Note: the PDK is modified. The flow below ran on ASAP7 with modified .lib files, in which the cells' delays, pin capacitances and power were randomly rescaled. The results are therefore not those of the original ASAP7. The other PDK files (.lef, .gds, wire RC) are unchanged.

--- config.mk ---
export PLATFORM = asap7
export DESIGN_NAME = hazard_unit
export DESIGN_NICKNAME = d
export VERILOG_FILES = /design/src/rtl/hazard_unit.sv
export SDC_FILE = /design/constraint.sdc
export NUM_CORES = 1
export LEC_CHECK = 0
export BC_NLDM_LIB_FILES = /design/modified/asap7sc7p5t_AO_RVT_FF_nldm_211120.lib /design/modified/asap7sc7p5t_INVBUF_RVT_FF_nldm_220122.lib /design/modified/asap7sc7p5t_OA_RVT_FF_nldm_211120.lib /design/modified/asap7sc7p5t_SIMPLE_RVT_FF_nldm_211120.lib /design/modified/asap7sc7p5t_SEQ_RVT_FF_nldm_220123.lib
export BUFFER_PORTS_ARGS = -buffer_cell BUFx2_ASAP7_75t_R
export CORE_ASPECT_RATIO = 0.75
export CORE_MARGIN = 2.5
export CORE_UTILIZATION = 50
export CORNER = BC
export CTS_CLUSTER_DIAMETER = 15
export CTS_CLUSTER_SIZE = 40
export DETAILED_ROUTE_END_ITERATION = 10
export PLACE_DENSITY = 0.78
export SYNTH_ARGS = -nofsm -noshare
export SYNTH_HDL_FRONTEND = slang
export SYNTH_SLANG_ARGS = --single-unit
--- constraint.sdc ---
# times in ps, capacitances in fF
create_clock -name CLK -period 690 [get_ports CLK]
set_input_delay 103.5 -clock CLK [delete_from_list [all_inputs] [get_ports CLK]]
set_output_delay 103.5 -clock CLK [all_outputs]
set_load 10 [all_outputs]
--- src/rtl/hazard_unit.sv ---
// Pipeline hazard unit: freezes the pipeline on memory/fetch waits, flushes on
// redirects resolved in MEM, and inserts one bubble for load-use hazards.
// Also keeps saturating counters of stall cycles and flush events.
module hazard_unit (
    input  logic        CLK,
    input  logic        nRST,
    input  logic        ihit,
    input  logic        dhit,
    input  logic        exmem_dREN,
    input  logic        exmem_dWEN,
    input  logic        idex_memread,
    input  logic [4:0]  idex_rt,
    input  logic [4:0]  ifid_rs,
    input  logic [4:0]  ifid_rt,
    input  logic        ifid_uses_rt,
    input  logic        exmem_redirect,
    output logic        pc_en,
    output logic        ifid_en,
    output logic        idex_en,
    output logic        exmem_en,
    output logic        memwb_en,
    output logic        ifid_flush,
    output logic        flush_IDEX,
    output logic [15:0] stall_cycles,
    output logic [15:0] flush_events
);

    typedef enum logic [1:0] {
        RUN     = 2'd0,
        DWAIT   = 2'd1,
        LUSTALL = 2'd2,
        FLUSH   = 2'd3
    } state_t;

    state_t state;
    state_t state_next;

    logic mem_busy;
    logic freeze;
    logic loaduse;
    logic redirect_taken;

    assign mem_busy = (exmem_dREN | exmem_dWEN) & ~dhit;
    assign freeze   = mem_busy | ~ihit;
    // Register zero never carries a real dependency, so it cannot cause a stall.
    assign loaduse  = idex_memread & (idex_rt != 5'd0) &
                      ((idex_rt == ifid_rs) | (ifid_uses_rt & (idex_rt == ifid_rt)));

    // Priority decode of enables, flushes and next state.
    always_comb begin
        // NOTE: every output gets a default first so no path can infer a latch.
        pc_en          = 1'b1;
        ifid_en        = 1'b1;
        idex_en        = 1'b1;
        exmem_en       = 1'b1;
        memwb_en       = 1'b1;
        ifid_flush     = 1'b0;
        flush_IDEX     = 1'b0;
        redirect_taken = 1'b0;
        state_next     = RUN;

        if (!nRST) begin
            // Outputs are gated directly by reset so they drop without a clock.
            pc_en      = 1'b0;
            ifid_en    = 1'b0;
            idex_en    = 1'b0;
            exmem_en   = 1'b0;
            memwb_en   = 1'b0;
        end else if (freeze) begin
            pc_en      = 1'b0;
            ifid_en    = 1'b0;
            idex_en    = 1'b0;
            exmem_en   = 1'b0;
            memwb_en   = 1'b0;
            state_next = mem_busy ? DWAIT : state;
        end else if (exmem_redirect) begin
            // Redirect outranks load-use: the stalled instruction is being discarded anyway.
            ifid_flush     = 1'b1;
            flush_IDEX     = 1'b1;
            redirect_taken = 1'b1;
            state_next     = FLUSH;
        end else if (loaduse && (state == RUN || state == DWAIT)) begin
            // In LUSTALL/FLUSH the IF/ID instruction was already resolved, so detection is masked.
            pc_en      = 1'b0;
            ifid_en    = 1'b0;
            flush_IDEX = 1'b1;
            state_next = LUSTALL;
        end
    end

    // State register.
    always_ff @(posedge CLK or negedge nRST) begin
        if (!nRST) begin
            state <= RUN;
        end else begin
            // NOTE: sequential state uses non-blocking assignment so all flops update together.
            state <= state_next;
        end
    end

    // Saturating performance counters.
    always_ff @(posedge CLK or negedge nRST) begin
        if (!nRST) begin
            stall_cycles <= 16'd0;
            flush_events <= 16'd0;
        end else begin
            if (!pc_en && stall_cycles != 16'hFFFF) begin
                stall_cycles <= stall_cycles + 16'd1;
            end
            if (redirect_taken && flush_events != 16'hFFFF) begin
                flush_events <= flush_events + 16'd1;
            end
        end
    end

endmodule
--- asap7_excerpts/config.mk ---
# Excerpt of asap7/config.mk
# A value set with ?= is a default, which the design's own settings replace.
export DONT_USE_CELLS          = *x1p*_ASAP7* *xp*_ASAP7*
export DONT_USE_CELLS          += SDF* ICG*
export IO_PLACER_H             ?= M4
export IO_PLACER_V             ?= M5
export MIN_ROUTING_LAYER       ?= M2
export MIN_CLK_ROUTING_LAYER   ?= M4
export MAX_ROUTING_LAYER       ?= M7
--- asap7_excerpts/tech.lef ---
# Excerpt of asap7/lef/asap7_tech_1x_201209.lef
LAYER M2
  TYPE ROUTING ;
  DIRECTION HORIZONTAL ;
  WIDTH 0.018 ;
  PITCH 0.045 0.036 ;
END M2
LAYER M3
  TYPE ROUTING ;
  DIRECTION VERTICAL ;
  PITCH 0.036 ;
  WIDTH 0.018 ;
END M3
LAYER M4
  TYPE ROUTING ;
  DIRECTION HORIZONTAL ;
  PITCH 0.048 ;
  WIDTH 0.024 ;
END M4
LAYER M5
  TYPE ROUTING ;
  DIRECTION VERTICAL ;
  PITCH 0.048 ;
  WIDTH 0.024 ;
END M5
LAYER M6
  TYPE ROUTING ;
  DIRECTION HORIZONTAL ;
  PITCH 0.064 ;
  WIDTH 0.032 ;
END M6
LAYER M7
  TYPE ROUTING ;
  DIRECTION VERTICAL ;
  PITCH 0.064 ;
  WIDTH 0.032 ;
  TYPE ROUTING ;
  DIRECTION VERTICAL ;
END M7
# Excerpt of asap7/lef/asap7sc7p5t_28_R_1x_220121a.lef
SITE asap7sc7p5t
  CLASS CORE ;
  SIZE 0.054 BY 0.270 ;
END asap7sc7p5t
--- asap7_excerpts/setRC.tcl ---
# Excerpt of asap7/setRC.tcl
# kohm/um and fF/um, for estimates until the routed wires are extracted.
set_layer_rc -layer M2 -resistance 4.62311E-02 -capacitance 1.84542E-01
set_layer_rc -layer M3 -resistance 3.63251E-02 -capacitance 1.53955E-01
set_layer_rc -layer M4 -resistance 2.03083E-02 -capacitance 1.89434E-01
set_layer_rc -layer M5 -resistance 1.93005E-02 -capacitance 1.71593E-01
set_layer_rc -layer M6 -resistance 1.18619E-02 -capacitance 1.76146E-01
set_layer_rc -layer M7 -resistance 1.25311E-02 -capacitance 1.47030E-01
set_wire_rc -signal -resistance 3.23151E-02 -capacitance 1.73323E-01
set_wire_rc -clock -resistance 5.13971E-02 -capacitance 1.44549E-01
--- asap7_excerpts/modified/cells.lib ---
/* Modified .lib (not the original ASAP7 values) */
/* An excerpt, not the whole library; the values are the modified ones that the flow read. It holds,
   for a selection of cell families, the type with the most instances after synthesis (run 1). It
   also covers part of the worst setup path after synthesis (run 1). Delay tables are given for some
   arcs of that path, cut to the rows and columns near its slews and loads. Of an arc's conditions,
   only those that set its delay on the path are kept. The other tables are samples, cut to their
   first index points. Units and nominal conditions, the same in each file, are given once. Other
   cells, attributes and tables are omitted. */
/* /design/modified/asap7sc7p5t_AO_RVT_FF_nldm_211120.lib (modified) */
library (asap7sc7p5t_AO_RVT_FF_nldm_211120) {
  delay_model : table_lookup;
  capacitive_load_unit (1,ff);
  leakage_power_unit : "1pW";
  time_unit : "1ps";
  voltage_unit : "1V";
  nom_voltage : 0.77;
  lu_table_template (delay_template_7x7_x1) {
    variable_1 : input_net_transition;
    variable_2 : total_output_net_capacitance;
  }
  cell (AO21x1_ASAP7_75t_R) {
    area : 0.08748;
    leakage_power () {
      value : 41.8277;
    }
    pin (Y) {
      direction : output;
      function : "(A1 * A2) + (B)";
      max_capacitance : 46.08;
    }
    pin (A1) {
      direction : input;
      capacitance : 0.465006;
    }
    pin (A2) {
      direction : input;
      capacitance : 0.47563;
    }
    pin (B) {
      direction : input;
      capacitance : 0.475847;
    }
  }
  cell (AO21x2_ASAP7_75t_R) {
    area : 0.10206;
    pin (Y) {
      direction : output;
      function : "(A1 * A2) + (B)";
      max_capacitance : 92.16;
      timing () {
        related_pin : "B";
        timing_sense : positive_unate;
        timing_type : combinational;
        when : "(!A1 * A2)";
        cell_fall (delay_template_7x7_x1) {
          index_1 ("5, 10");
          index_2 ("1.44, 2.88, 5.76");
          values ( \
            "20.3599, 23.1414, 27.7661", \
            "21.6222, 24.4133, 29.0342" \
          );
        }
      }
    }
    pin (A1) {
      direction : input;
      capacitance : 0.464726;
    }
    pin (A2) {
      direction : input;
      capacitance : 0.476668;
    }
    pin (B) {
      direction : input;
      capacitance : 0.476858;
    }
  }
}
/* /design/modified/asap7sc7p5t_INVBUF_RVT_FF_nldm_220122.lib (modified) */
library (asap7sc7p5t_INVBUF_RVT_FF_nldm_211120) {
  lu_table_template (delay_template_7x7_x1) {
    variable_1 : input_net_transition;
    variable_2 : total_output_net_capacitance;
  }
  power_lut_template (power_template_7x7_x1) {
    variable_1 : input_transition_time;
    variable_2 : total_output_net_capacitance;
  }
  cell (BUFx2_ASAP7_75t_R) {
    area : 0.0729;
    leakage_power () {
      value : 63.4944;
    }
    pin (Y) {
      direction : output;
      function : "A";
      max_capacitance : 92.16;
      timing () {
        related_pin : "A";
        timing_sense : positive_unate;
        timing_type : combinational;
        cell_rise (delay_template_7x7_x1) {
          index_1 ("40, 80");
          index_2 ("5.76, 11.52");
          values ( \
            "28.9281, 37.2295", \
            "34.2425, 42.4824" \
          );
        }
      }
    }
    pin (A) {
      direction : input;
      capacitance : 0.611665;
    }
  }
  cell (INVx1_ASAP7_75t_R) {
    area : 0.04374;
    leakage_power () {
      value : 22.8313;
    }
    pin (Y) {
      direction : output;
      function : "!A";
      max_capacitance : 46.08;
      timing () {
        related_pin : "A";
        timing_sense : negative_unate;
        timing_type : combinational;
        cell_rise (delay_template_7x7_x1) {
          index_1 ("5, 10");
          index_2 ("0.72, 1.44");
          values ( \
            "4.68473, 6.46604", \
            "6.01789, 7.98289" \
          );
        }
      }
      internal_power () {
        related_pin : "A";
        rise_power (power_template_7x7_x1) {
          index_1 ("5, 10, 20");
          index_2 ("0.72, 1.44, 2.88");
          values ( \
            "0.190459, 0.196155, 0.200829", \
            "0.183379, 0.186808, 0.190277", \
            "0.185852, 0.187192, 0.188309" \
          );
        }
      }
    }
    pin (A) {
      direction : input;
      capacitance : 0.615344;
    }
  }
}
/* /design/modified/asap7sc7p5t_OA_RVT_FF_nldm_211120.lib (modified) */
library (asap7sc7p5t_OA_RVT_FF_nldm_211120) {
  lu_table_template (delay_template_7x7_x1) {
    variable_1 : input_net_transition;
    variable_2 : total_output_net_capacitance;
  }
  cell (OA21x2_ASAP7_75t_R) {
    area : 0.10206;
    leakage_power () {
      value : 63.9322;
    }
    pin (Y) {
      direction : output;
      function : "(A1 * B) + (A2 * B)";
      max_capacitance : 92.16;
      timing () {
        related_pin : "A1";
        timing_sense : positive_unate;
        timing_type : combinational;
        cell_rise (delay_template_7x7_x1) {
          index_1 ("5, 10");
          index_2 ("1.44, 2.88");
          values ( \
            "16.7269, 19.4333", \
            "18.2899, 20.9969" \
          );
        }
      }
    }
    pin (A1) {
      direction : input;
      capacitance : 0.636908;
    }
    pin (A2) {
      direction : input;
      capacitance : 0.667945;
    }
    pin (B) {
      direction : input;
      capacitance : 0.655411;
    }
  }
}
/* /design/modified/asap7sc7p5t_SIMPLE_RVT_FF_nldm_211120.lib (modified) */
library (asap7sc7p5t_SIMPLE_RVT_FF_nldm_250407) {
  lu_table_template (delay_template_7x7) {
    variable_1 : input_net_transition;
    variable_2 : total_output_net_capacitance;
  }
  power_lut_template (power_template_7x7) {
    variable_1 : input_transition_time;
    variable_2 : total_output_net_capacitance;
  }
  cell (AND2x2_ASAP7_75t_R) {
    area : 0.08748;
    cell_leakage_power : 46.6086;
    leakage_power () {
      value : 46.6086;
    }
    pin (Y) {
      direction : output;
      function : "(A * B)";
      max_capacitance : 92.16;
    }
    pin (A) {
      direction : input;
      capacitance : 0.412835;
    }
    pin (B) {
      direction : input;
      capacitance : 0.421218;
    }
  }
  cell (AND5x2_ASAP7_75t_R) {
    area : 0.2916;
    pin (Y) {
      direction : output;
      function : "(A * B * C * D * E)";
      max_capacitance : 368.64;
      timing () {
        related_pin : "B";
        timing_sense : positive_unate;
        timing_type : combinational;
        cell_fall (delay_template_7x7) {
          index_1 ("5, 10");
          index_2 ("5.76, 11.52");
          values ( \
            "29.3432, 38.5626", \
            "31.61, 40.8436" \
          );
        }
      }
    }
    pin (A) {
      direction : input;
      capacitance : 0.79324;
    }
    pin (B) {
      direction : input;
      capacitance : 0.758178;
    }
    pin (C) {
      direction : input;
      capacitance : 0.781385;
    }
    pin (D) {
      direction : input;
      capacitance : 0.757076;
    }
    pin (E) {
      direction : input;
      capacitance : 0.74852;
    }
  }
  cell (NAND2x1_ASAP7_75t_R) {
    area : 0.08748;
    cell_leakage_power : 28.4789;
    leakage_power () {
      value : 28.4789;
    }
    pin (Y) {
      direction : output;
      function : "(!A) + (!B)";
      max_capacitance : 46.08;
      timing () {
        related_pin : "A";
        timing_sense : negative_unate;
        timing_type : combinational;
        cell_rise (delay_template_7x7) {
          index_1 ("5, 10, 20, 40");
          index_2 ("1.44, 2.88, 5.76");
          values ( \
            "9.46448, 13.2398, 20.6562", \
            "11.066, 14.867, 22.3108", \
            "14.2502, 18.2011, 25.6583", \
            "18.9854, 24.1333, 32.4853" \
          );
        }
      }
    }
    pin (A) {
      direction : input;
      capacitance : 1.10056;
    }
    pin (B) {
      direction : input;
      capacitance : 1.10216;
    }
  }
  cell (NOR2x1_ASAP7_75t_R) {
    area : 0.08748;
    cell_leakage_power : 34.4047;
    leakage_power () {
      value : 34.4047;
    }
    pin (Y) {
      direction : output;
      function : "(!A * !B)";
      max_capacitance : 46.08;
      timing () {
        related_pin : "A";
        timing_sense : negative_unate;
        timing_type : combinational;
        cell_rise (delay_template_7x7) {
          index_1 ("5, 10");
          index_2 ("0.72, 1.44, 2.88");
          values ( \
            "7.48223, 9.5654, 13.6398", \
            "8.8262, 10.9759, 15.0707" \
          );
        }
      }
    }
    pin (A) {
      direction : input;
      capacitance : 1.12212;
    }
    pin (B) {
      direction : input;
      capacitance : 1.13732;
    }
  }
  cell (OR4x1_ASAP7_75t_R) {
    area : 0.10206;
    cell_leakage_power : 38.2425;
    leakage_power () {
      value : 38.2425;
    }
    pin (Y) {
      direction : output;
      function : "(A) + (B) + (C) + (D)";
      max_capacitance : 46.08;
      timing () {
        related_pin : "A";
        timing_sense : positive_unate;
        timing_type : combinational;
        cell_rise (delay_template_7x7) {
          index_1 ("5, 10, 20");
          index_2 ("0.72, 1.44, 2.88");
          values ( \
            "8.86081, 10.6903, 14.1214", \
            "10.1269, 11.9586, 15.3997", \
            "11.8721, 13.7403, 17.2108" \
          );
        }
      }
    }
    pin (A) {
      direction : input;
      capacitance : 0.630653;
    }
    pin (B) {
      direction : input;
      capacitance : 0.589099;
    }
    pin (C) {
      direction : input;
      capacitance : 0.587841;
    }
    pin (D) {
      direction : input;
      capacitance : 0.605225;
    }
  }
  cell (TIEHIx1_ASAP7_75t_R) {
    area : 0.04374;
    cell_leakage_power : 0.345938;
    leakage_power () {
      value : 0.345938;
    }
    pin (H) {
      direction : output;
      function : "1";
    }
  }
  cell (XNOR2x2_ASAP7_75t_R) {
    area : 0.16038;
    cell_leakage_power : 114.23;
    leakage_power () {
      value : 114.23;
    }
    pin (Y) {
      direction : output;
      function : "(A * B) + (!A * !B)";
      max_capacitance : 92.16;
      timing () {
        related_pin : "B";
        timing_sense : negative_unate;
        timing_type : combinational;
        when : "!A";
        cell_fall (delay_template_7x7) {
          index_1 ("5, 10");
          index_2 ("1.44, 2.88, 5.76");
          values ( \
            "32.9104, 36.3873, 42.0836", \
            "34.5185, 37.9886, 43.6841" \
          );
        }
      }
      internal_power () {
        related_pin : "B";
        rise_power (power_template_7x7) {
          index_1 ("5, 10, 20");
          index_2 ("1.44, 2.88, 5.76");
          values ( \
            "1.17876, 1.19736, 1.21315", \
            "1.1675, 1.18499, 1.20174", \
            "1.16067, 1.17851, 1.19542" \
          );
        }
      }
    }
    pin (A) {
      direction : input;
      capacitance : 1.13635;
    }
    pin (B) {
      direction : input;
      capacitance : 1.06506;
    }
  }
}
/* /design/modified/asap7sc7p5t_SEQ_RVT_FF_nldm_220123.lib (modified) */
library (asap7sc7p5t_SEQ_RVT_FF_nldm_220123) {
  lu_table_template (delay_template_7x7) {
    variable_1 : input_net_transition;
    variable_2 : total_output_net_capacitance;
  }
  power_lut_template (passive_power_template_7x1) {
    variable_1 : input_transition_time;
  }
  cell (DFFASRHQNx1_ASAP7_75t_R) {
    area : 0.37908;
    leakage_power () {
      value : 123.936;
    }
    pin (QN) {
      direction : output;
      function : "IQN";
      max_capacitance : 46.08;
      timing () {
        related_pin : "CLK";
        timing_sense : non_unate;
        timing_type : rising_edge;
        cell_rise (delay_template_7x7) {
          index_1 ("5, 10");
          index_2 ("0.72, 1.44");
          values ( \
            "54.3075, 59.4994", \
            "56.5347, 61.7415" \
          );
        }
      }
    }
    pin (CLK) {
      direction : input;
      capacitance : 0.362269;
      internal_power () {
        when : "(!D * !RESETN * !SETN * !QN)";
        rise_power (passive_power_template_7x1) {
          index_1 ("5, 10, 20");
          values ( \
            "0.50844, 0.501083, 0.493957" \
          );
        }
      }
    }
    pin (D) {
      direction : input;
      capacitance : 0.448869;
    }
    pin (RESETN) {
      direction : input;
      capacitance : 0.578094;
    }
    pin (SETN) {
      direction : input;
      capacitance : 0.838411;
    }
    ff (IQN,IQNN) {
      clear : "!SETN";
      clocked_on : "CLK";
      next_state : "!D";
      preset : "!RESETN";
    }
  }
}
Results with the modified .lib:
Use of the excerpt's cells after synthesis (run 1)
{"lib_cell": "INVx1", "count": 36, "area_um2": 1.575}
{"lib_cell": "DFFASRHQNx1", "count": 33, "area_um2": 12.510}
{"lib_cell": "XNOR2x2", "count": 22, "area_um2": 3.528}
{"lib_cell": "OR4x1", "count": 11, "area_um2": 1.123}
{"lib_cell": "AND2x2", "count": 9, "area_um2": 0.787}
{"lib_cell": "NOR2x1", "count": 8, "area_um2": 0.700}
{"lib_cell": "AO21x1", "count": 7, "area_um2": 0.612}
{"lib_cell": "NAND2x1", "count": 7, "area_um2": 0.612}
{"lib_cell": "OA21x2", "count": 4, "area_um2": 0.408}
{"lib_cell": "BUFx2", "count": 3, "area_um2": 0.219}
{"lib_cell": "AND5x2", "count": 1, "area_um2": 0.292}
{"lib_cell": "AO21x2", "count": 1, "area_um2": 0.102}
{"lib_cell": "TIEHIx1", "count": 1, "area_um2": 0.044}
{"lib_cell": "types not in the excerpt (17)", "count": 47, "area_um2": 5.497}
{"lib_cell": "total", "count": 190, "area_um2": 28.008}

Worst setup path after synthesis (run 1), arc by arc
No wires, ideal clock.
{"block": "synth_path_start", "path_type": "input-to-output", "input_arrival_ps": 103.5}
{"lib_cell": "XNOR2x2", "pins": "B -> Y", "edges": "rise -> fall", "in_slew_ps": 0.0, "output_load_fF": 0.74, "cell_delay_ps": 29.6, "out_arrival_ps": 133.1}
{"lib_cell": "AND5x2", "pins": "B -> Y", "edges": "fall -> fall", "in_slew_ps": 9.2, "output_load_fF": 0.48, "cell_delay_ps": 22.8, "out_arrival_ps": 155.9}
{"lib_cell": "AO21x2", "pins": "B -> Y", "edges": "fall -> fall", "in_slew_ps": 8.1, "output_load_fF": 1.99, "cell_delay_ps": 22.2, "out_arrival_ps": 178.1}
{"lib_cell": "NAND2x1", "pins": "A -> Y", "edges": "fall -> rise", "in_slew_ps": 10.6, "output_load_fF": 3.06, "cell_delay_ps": 15.5, "out_arrival_ps": 193.6}
{"lib_cell": "AND2x2", "pins": "B -> Y", "edges": "rise -> rise", "in_slew_ps": 22.9, "output_load_fF": 10.61, "cell_delay_ps": 43.2, "out_arrival_ps": 236.8}
{"lib_cell": "BUFx2", "pins": "A -> Y", "edges": "rise -> rise", "in_slew_ps": 46.9, "output_load_fF": 10.00, "cell_delay_ps": 35.9, "out_arrival_ps": 272.8}
{"block": "synth_capture", "arrival_ps": 272.8, "t_required_ps": 586.5, "slack_ps": 313.7}

Results with the modified .lib:
==> results of run 1 <==
## layout make-up
class	count	area share (%)
sequential	33	34.9
multi-input combinational	113	37.2
clock buffer	8	2.64
tap	46	3.74
tie	33	4.03
timing repair buffer	62	12.6
inverter	39	4.88
## cell families after synthesis
group	share of synthesized area, %
compound gates	9.01
xor+xnor	17.0
buf+inv	7.55
flops	44.7
other cells	0.156
simple gates	21.7
## sequential cells by signal, summed over array words and instances (netlist names)
register      cells
flush_events     16
state             1
stall_cycles     16
## cells in the final DEF (no fill, tap or decap), types with 3 or more instances in the layout
master / n
XNOR2x2: 22
OR3x1: 5
INVx2: 3
INVx1: 36
XNOR2x1: 7
NAND2x1: 7
AND2x2: 9
OAI21x1: 3
OA21x2: 4
OR4x1: 11
AO21x1: 7
AND4x2: 3
BUFx2: 67
OR5x1: 4
AND3x1: 3
DFFASRHQNx1: 33
AND4x1: 3
NOR2x1: 8
AOI21x1: 5
TIEHIx1: 33
OR2x2: 3
## routing by layer
metal / vias to the layer above / part of all wire (%) / GRT usage [%]
M4: 49 / 14 / 3.33
M1: 766 / - / -
M2: 1021 / 32 / 8.95
M7: - / 0 / 0
M6: 0 / 0 / 0
M3: 121 / 43 / 8.12
M5: 0 / 10 / 2.98
## worst max-delay path: cells and delay by family
kind,cells,cell delay [ps]
AND/OR/NAND/NOR,2,73
buffers and inverters,2,43
AO/OA/AOI/OAI,2,36
XOR/XNOR,1,24
## where the power goes
group	internal, mW	switching (mW)
Combinational	0.0626	0.105
Clock	0.0296	0.0212
Sequential	0.137	0.0193
## stage by stage
stage | worst slack [ps] | instance area [um2] | std cells | util, %
after floorplan | 314 | 29.4 | 222 | -
after global placement | 308 | 34.9 | 326 | 65.5
after detailed placement | 305 | 34.9 | 326 | 65.5
after CTS | 305 | 35.9 | 334 | 67.2
after global routing | 301 | 35.9 | 334 | 67.2
final | 305 | 35.9 | 334 | 67.2
## worst max-delay path by stage
stage	slack, ps	to	start
2_1_floorplan	314	pc_en	ifid_rs[0]
3_3_place_gp	308	flush_IDEX	idex_rt[1]
3_5_place_dp	305	flush_IDEX	idex_rt[1]
4_1_cts	305	flush_IDEX	idex_rt[1]
5_1_grt	301	flush_IDEX	idex_rt[1]
6_report	305	flush_IDEX	idex_rt[1]
==> metrics.md, run 1 <==
| Metric | Value |
|---|---|
| Hold Vio Cnt, Final | 0 |
| Cell variety after synth | 30 |
| Core area | 53.3 um2 |
| Setup Skew | 3.43 ps |
| Maximum VDD drop | 0.00499 V |
| Status | completed |
| Vias per cell | 5.86 |
| GP Congestion | 0.516 |
| Share of cells above drive strength 1 | 41.7% |
| Crit Path Max Fanout | 3 |
| Crit Path Class | primary input to primary output |
| Hold-fix buffers, CTS | 0 |
| Top-count cell post-synth | INVx1 |
| Avg Inst Size Synth | 0.147 um2 |
| Slowest cell on crit path | AND5x2 |
| Synth area leader | DFFASRHQNx1 |
| First-pass DRT Iterations | 2 |
| Area of the multi-input gates | 13.3 um2 |
| Req. time, crit path | 587 ps |
| Ports | 63 |
| Tot Pwr | 0.375 mW |
| Insertion delay to the later sink of the worst-skew pair | 39 ps |
| Worst Hold Class | flip-flop to flip-flop |
| RSZ-0062 raised after global routing | false |
| Mapped Area | 28.0 um2 |
| First-pass GRT wire length | 939 um |
| Hold wc startpoint | flush_events[15] |
| Postcts setup bufs | 0 |
| CTS Buf Count | 5 |
| Hold Crit Endpoint | flush_events[15] |
| Number of global-route vias before repair | 1886 |
| CTS Sinks | 33 |
| Leakage | 13.2 nW |
| Yosys warns | 1 |
| Filler instances | 303 |
| CP arrival | 281 ps |
| Yosys top cell area share | 44.7% |
| Input/output buffers | 62 |
| Worst-Margin Slew | 89.4 ps |
| H-tree levels | 2 |
| Setup crit end kind | primary output |
| Reg area | 12.5 um2 |
| Initial Util | 52.5% |
| Pwr Density | 10500 nW/um2 |
| Final setup TNS | 0 ps |
| Reg-to-reg startpoint | stall_cycles[0] |
| Slew headroom | 72.1% |
| WL final | 597 um |
| Synth Instances | 190 |
| DRT antenna net count | 0 |
| Die width | 13.6 um |
| Reg2Reg Depth | 6 |
| Tmin final | 385 ps |
| Largest net degree at the start of global routing | 35 |
| Top cells by area, synth | DFFASRHQNx1 45%, XNOR2x2 13%, INVx1 5.6% |
| Post-cts resize count | 0 |
| Yosys reg bits | 33 |
| Antenna fix cells | 0 |
| Max stage delay on crit path | 39 ps |
| CTS clk-pin slew, worst paths | 20 ps |
| Final setup violating endpoints | 0 |
| Avg WL per Cell | 1.79 um |
| Hold-critical path depth | 1 |
| DRT iter0 DRCs | 49 |
| Cells along the critical path | BUFx2, XNOR2x1, AND5x2, AO21x2, AND4x2, OA21x2, BUFx2 |
| Grt ovf | 0 |
| Deepest clock path buffer count | 2 |
| P&R area growth vs syn | 28.0% |
| DRT M2 WL | 194 um |
| M3 wire len | 257 um |
| Asr flop ratio synth | 100% |
| Die height | 11.5 um |
| Crit-path most repeated cell | BUFx2 |
| Drt drc | 0 |
| Routed wl M4 | 85 um |
| Vias post-DR | 1957 |
| Post-DP HPWL | 505 um |
| Top cells by count, synth | 36 x INVx1, 33 x DFFASRHQNx1, 22 x XNOR2x2 |
| Hold_ws | 54.4 ps |
| Clk root buf | BUFx2 |
| Reg2reg end | stall_cycles[12] |
| Nets | 311 |
| Element type at the critical path start | primary input |
| Fin crit share | 55.8% |
| Top FF cell, synth | DFFASRHQNx1 |
| Final slew viol count | 0 |
| Fmax | 2.60 GHz |
| Max Cap Viol | 0 |
| Sequential area share after synthesis | 44.7% |
| # rows | 23 |
| CTS tree | done |
| Gr usage total | 4.70% |
| Die Area | 157 um2 |
| Reg2reg setup slack | 413 ps |
No activity file was read; power rests on OpenSTA's default activity.
==> run 2: changes to the inputs <==
==> constraint.sdc (replaced) <==
# times in ps, capacitances in fF
create_clock -name CLK -period 389 [get_ports CLK]
set_input_delay 58.35 -clock CLK [delete_from_list [all_inputs] [get_ports CLK]]
set_output_delay 58.35 -clock CLK [all_outputs]
set_load 10 [all_outputs]
Results with the modified .lib:
==> metrics.md, run 2 (synthesized netlist as in run 1, its figures left out) <==
| Metric | Value |
|---|---|
| Most common cell after layout, fill and taps aside | BUFx2 |
| Crit Path Max Fanout | 3 |
| Hold Vio Cnt, Final | 0 |
| Fmax | 3.41 GHz |
| Top flop regs | flush_events (16), stall_cycles (16), state (1) |
| Vias per cell | 5.92 |
| H-tree levels | 2 |
| Post-cts resize count | 0 |
| Avg WL per Cell | 1.82 um |
| Tot Pwr | 0.641 mW |
| Reg2reg setup slack | 112 ps |
| Final setup violating endpoints | 0 |
| Worst-Margin Slew | 63.8 ps |
| Drt drc | 0 |
| Post-DP HPWL | 521 um |
| First-pass DRT Iterations | 4 |
| Placed Area | 35.0 um2 |
| Fin crit share | 75.5% |
| Element type at the critical path start | primary input |
| Die Area | 157 um2 |
| Share of cells above drive strength 1 | 41.9% |
| Reg-to-reg startpoint | stall_cycles[0] |
| CP startpoint | idex_rt[1] |
| Tmin final | 294 ps |
| First-pass GRT wire length | 955 um |
| Reg2Reg Depth | 6 |
| Final setup TNS | 0 ps |
| Largest net degree at the start of global routing | 34 |
| Deepest clock path buffer count | 2 |
| Pwr Density | 18000 nW/um2 |
| Ports | 63 |
| Max Cap Viol | 0 |
| Crit path to | flush_IDEX |
| Core area | 53.3 um2 |
| Final slew viol count | 0 |
| P&R area growth vs syn | 27.3% |
| Vias post-DR | 1983 |
| Leakage | 13.0 nW |
| Setup Skew | 4.20 ps |
| Slew headroom | 80.1% |
| Grt ovf | 0 |
| CP arrival | 235 ps |
| CTS Buf Count | 5 |
| Input/output buffers | 62 |
| DRT antenna net count | 0 |
| Nets | 312 |
| Antenna fix cells | 0 |
| Crit Path Class | primary input to primary output |
| Setup crit end kind | primary output |
| Initial Util | 52.5% |
| # rows | 23 |
| Hold_ws | 21.8 ps |
| CTS tree | done |
| Die width | 13.6 um |
| Most frequent cells in the layout | 68 x BUFx2, 36 x INVx1, 33 x DFFASRHQNx1, 33 x TIEHIx1, 22 x XNOR2x2 |
| Insertion delay to the later sink of the worst-skew pair | 39 ps |
| GP Congestion | 0.506 |
| RSZ-0062 raised after global routing | false |
| WL final | 609 um |
| Hold-fix buffers, CTS | 0 |
| Gr usage total | 4.76% |
| Status | completed |
| Postcts setup bufs | 0 |
| Die height | 11.5 um |
| Design area | 35.7 um2 |
| Clk root buf | BUFx2 |
| Maximum VDD drop | 0.00934 V |
| CTS clk-pin slew, worst paths | 22 ps |
| Final core occ | 66.9% |
| Number of global-route vias before repair | 1875 |
| Worst Hold Class | primary input to async pin |
| CTS Sinks | 33 |
| Req. time, crit path | 331 ps |
| DRT iter0 DRCs | 69 |
| Reg2reg end | stall_cycles[12] |
-- run 2: final cells by class --
cell class	instances	area [um2]
fillers	299	17.7
clock buffers	8	0.671
tie cells	33	1.44
well taps	46	1.34
multi-input cells	113	13.3
repair buffers	63	4.61
flip-flops and latches	33	12.5
inverters	39	1.75
-- run 2: how the worst min path moves through the flow --
| stage | depth (start not counted) | slack (ps) | from | endpoint |
|---|---|---|---|---|
| detailed placement | 1 | 54 | flush_events[15] | flush_events[15] |
| CTS | 2 | 24 | nRST | stall_cycles[15] |
| global route | 2 | 20 | nRST | stall_cycles[15] |
| floorplan | 0 | 34 | nRST | flush_events[0] |
| global placement | 1 | 54 | flush_events[15] | flush_events[15] |
| finish | 2 | 22 | nRST | stall_cycles[15] |
-- run 2: per-stage QoR --
stage / setup WS (ps) / cells
final: 95.4 / 335
after global routing: 91.4 / 335
after CTS: 95.0 / 335
after detailed placement: 94.9 / 327
after global placement: 96.9 / 327
after floorplan: 103 / 222
-- run 2: routing by layer --
metal,vias up,global-route usage (%),wire length [um]
M7,-,0,0
M6,0,0,0
M5,0,2.63,55
M4,52,3.45,81
M3,123,8.33,279
M2,1041,9.23,193
M1,767,-,-
-- run 2: where the power goes --
| group | switching [mW] | total [mW] | internal (mW) | leakage (nW) |
|---|---|---|---|---|
| Clock | 0.0358 | 0.0655 | 0.0298 | 0.317 |
| Combinational | 0.186 | 0.297 | 0.111 | 10.1 |
| Sequential | 0.0341 | 0.278 | 0.244 | 2.55 |
-- run 2: critical path, stage by stage --
cell     delay (ps)
BUFx2            16
XNOR2x1          23
AND5x2           39
AO21x2           18
AND4x2           34
OA21x2           18
BUFx2            27
==> run 3: changes to the inputs <==
==> constraint.sdc (replaced) <==
# times in ps, capacitances in fF
create_clock -name CLK -period 295 [get_ports CLK]
set_input_delay 44.25 -clock CLK [delete_from_list [all_inputs] [get_ports CLK]]
set_output_delay 44.25 -clock CLK [all_outputs]
set_load 10 [all_outputs]
Results with the modified .lib:
==> metrics.md, run 3 (synthesized netlist as in run 1, its figures left out) <==
| Metric | Value |
|---|---|
| CP delay by family, top | simple AND/OR/NAND/NOR gates |
| Share of cells above drive strength 1 | 42.7% |
| Tmin final | 271 ps |
| Final setup TNS | 0 ps |
| Reg area | 12.5 um2 |
| WP buf/inv | 0 |
| Die Area | 157 um2 |
| Leakage | 13.5 nW |
| Reg-to-reg startpoint | stall_cycles[3] |
| Setup crit end kind | flip-flop |
| Crit Path Class | flip-flop to flip-flop |
| Slowest cell on crit path | DFFASRHQNx1 |
| CP startpoint | stall_cycles[3] |
| Hold Vio Cnt, Final | 0 |
| Routed wl M4 | 80 um |
| Clk root buf | BUFx2 |
| Nets | 316 |
| Max stage delay on crit path | 78 ps |
| Setup Skew | 3.06 ps |
| Hold-fix buffers, CTS | 0 |
| Worst-Margin Slew | 66.2 ps |
| Post-cts resize count | 0 |
| DRT M2 WL | 204 um |
| Antenna fix cells | 0 |
| Gr usage total | 4.82% |
| Most frequent cells in the layout | 67 x BUFx2, 36 x INVx1, 33 x DFFASRHQNx1, 33 x TIEHIx1, 22 x XNOR2x2 |
| P&R area growth vs syn | 29.6% |
| Number of global-route vias before repair | 1868 |
| DP Worst Slack | 25.0 ps |
| Placed Area | 35.3 um2 |
| RSZ-0062 raised after global routing | false |
| Tot Pwr | 0.887 mW |
| CTS clk-pin slew, worst paths | 22 ps |
| Most common cell after layout, fill and taps aside | BUFx2 |
| CTS tree | done |
| Maximum VDD drop | 0.0124 V |
| Vias post-DR | 2007 |
| CTS Buf Count | 5 |
| Pwr Density | 24400 nW/um2 |
| Die width | 13.6 um |
| Area of the multi-input gates | 13.3 um2 |
| Element type at the critical path start | flip-flop |
| Cells along the critical path | OR4x1, OR4x1, OA21x2, AO22x2, AND4x2, XNOR2x2 |
| Hold_ws | 7.75 ps |
| WL final | 613 um |
| GP Congestion | 0.523 |
| Initial Util | 52.5% |
| Reg2reg end | stall_cycles[12] |
| DRT antenna net count | 0 |
| Crit Path Max Fanout | 12 |
| Postcts setup bufs | 0 |
| Fin crit share | 92.0% |
| Reg2reg setup slack | 24 ps |
| Filler instances | 306 |
| DRT iter0 DRCs | 42 |
| Crit path to | stall_cycles[12] |
| M3 wire len | 273 um |
| Drt drc | 0 |
| CP arrival | 293 ps |
| H-tree levels | 2 |
| Vias per cell | 5.92 |
| Top flop regs | flush_events (16), stall_cycles (16), state (1) |
| Post-DP HPWL | 512 um |
| Grt ovf | 0 |
| Worst Hold Class | primary input to async pin |
| Die height | 11.5 um |
| CTS Sinks | 33 |
| Fmax | 3.68 GHz |
| Reg2Reg Depth | 6 |
| Crit-path most repeated cell | OR4x1 |
| Deepest clock path buffer count | 2 |
| Input/output buffers | 62 |
| Number of cells on the critical path | 6 |
| Design area | 36.3 um2 |
| Largest net degree at the start of global routing | 34 |
| Ports | 63 |
| Status | completed |
| Slew headroom | 79.3% |
| # rows | 23 |
| Core area | 53.3 um2 |
| Final slew viol count | 0 |
| First-pass DRT Iterations | 2 |
| First-pass GRT wire length | 958 um |
| Req. time, crit path | 317 ps |
| Post-route worst setup slack | 23.5 ps |
| Insertion delay to the later sink of the worst-skew pair | 39 ps |
| Max Cap Viol | 0 |
| Avg WL per Cell | 1.81 um |
| Final setup violating endpoints | 0 |
[run 3: worst register-to-register path: cells and delay by family, from the launching register on]
kind	cells	stage delay, ps
XOR/XNOR	1	28
flip-flops	1	78
AND/OR/NAND/NOR	3	95
AO/OA/AOI/OAI	2	54
[run 3: final cells by class]
cell class	count	share of cell area [%]
clock buffers	8	2.61
inverters	39	4.82
multi-input cells	113	36.8
flip-flops and latches	33	34.5
well taps	46	3.70
tie cells	33	3.98
repair buffers	67	13.7
[run 3: worst min-delay path by stage]
stage                           startpoint                to  slack [ps]  cells after the start
after global placement    flush_events[15]  flush_events[15]          54                      1
final                                 nRST  stall_cycles[14]           8                      2
after detailed placement  flush_events[15]  flush_events[15]          54                      1
after CTS                             nRST  stall_cycles[15]          10                      2
after floorplan                       nRST   flush_events[0]          19                      0
after global routing                  nRST  stall_cycles[15]           7                      2
[run 3: where the power goes]
part	switching [mW]	total, mW	internal, mW
registers	0.0407	0.362	0.321
clock network	0.0498	0.119	0.0693
logic	0.253	0.406	0.153
[run 3: routing by layer]
metal	up-vias	GRT usage [%]	part of all wire [%]
M7	-	0	0
M4	44	3.43	13
M6	0	0	0
M2	1068	9.24	33
M3	124	8.55	45
M5	0	2.70	8.8
M1	771	-	-
[run 3: per-stage QoR]
step | utilization (%) | instances
finish | 68.1 | 339
global route | 68.1 | 339
CTS | 68.1 | 339
detailed placement | 66.3 | 331
global placement | 66.3 | 331
floorplan | - | 222
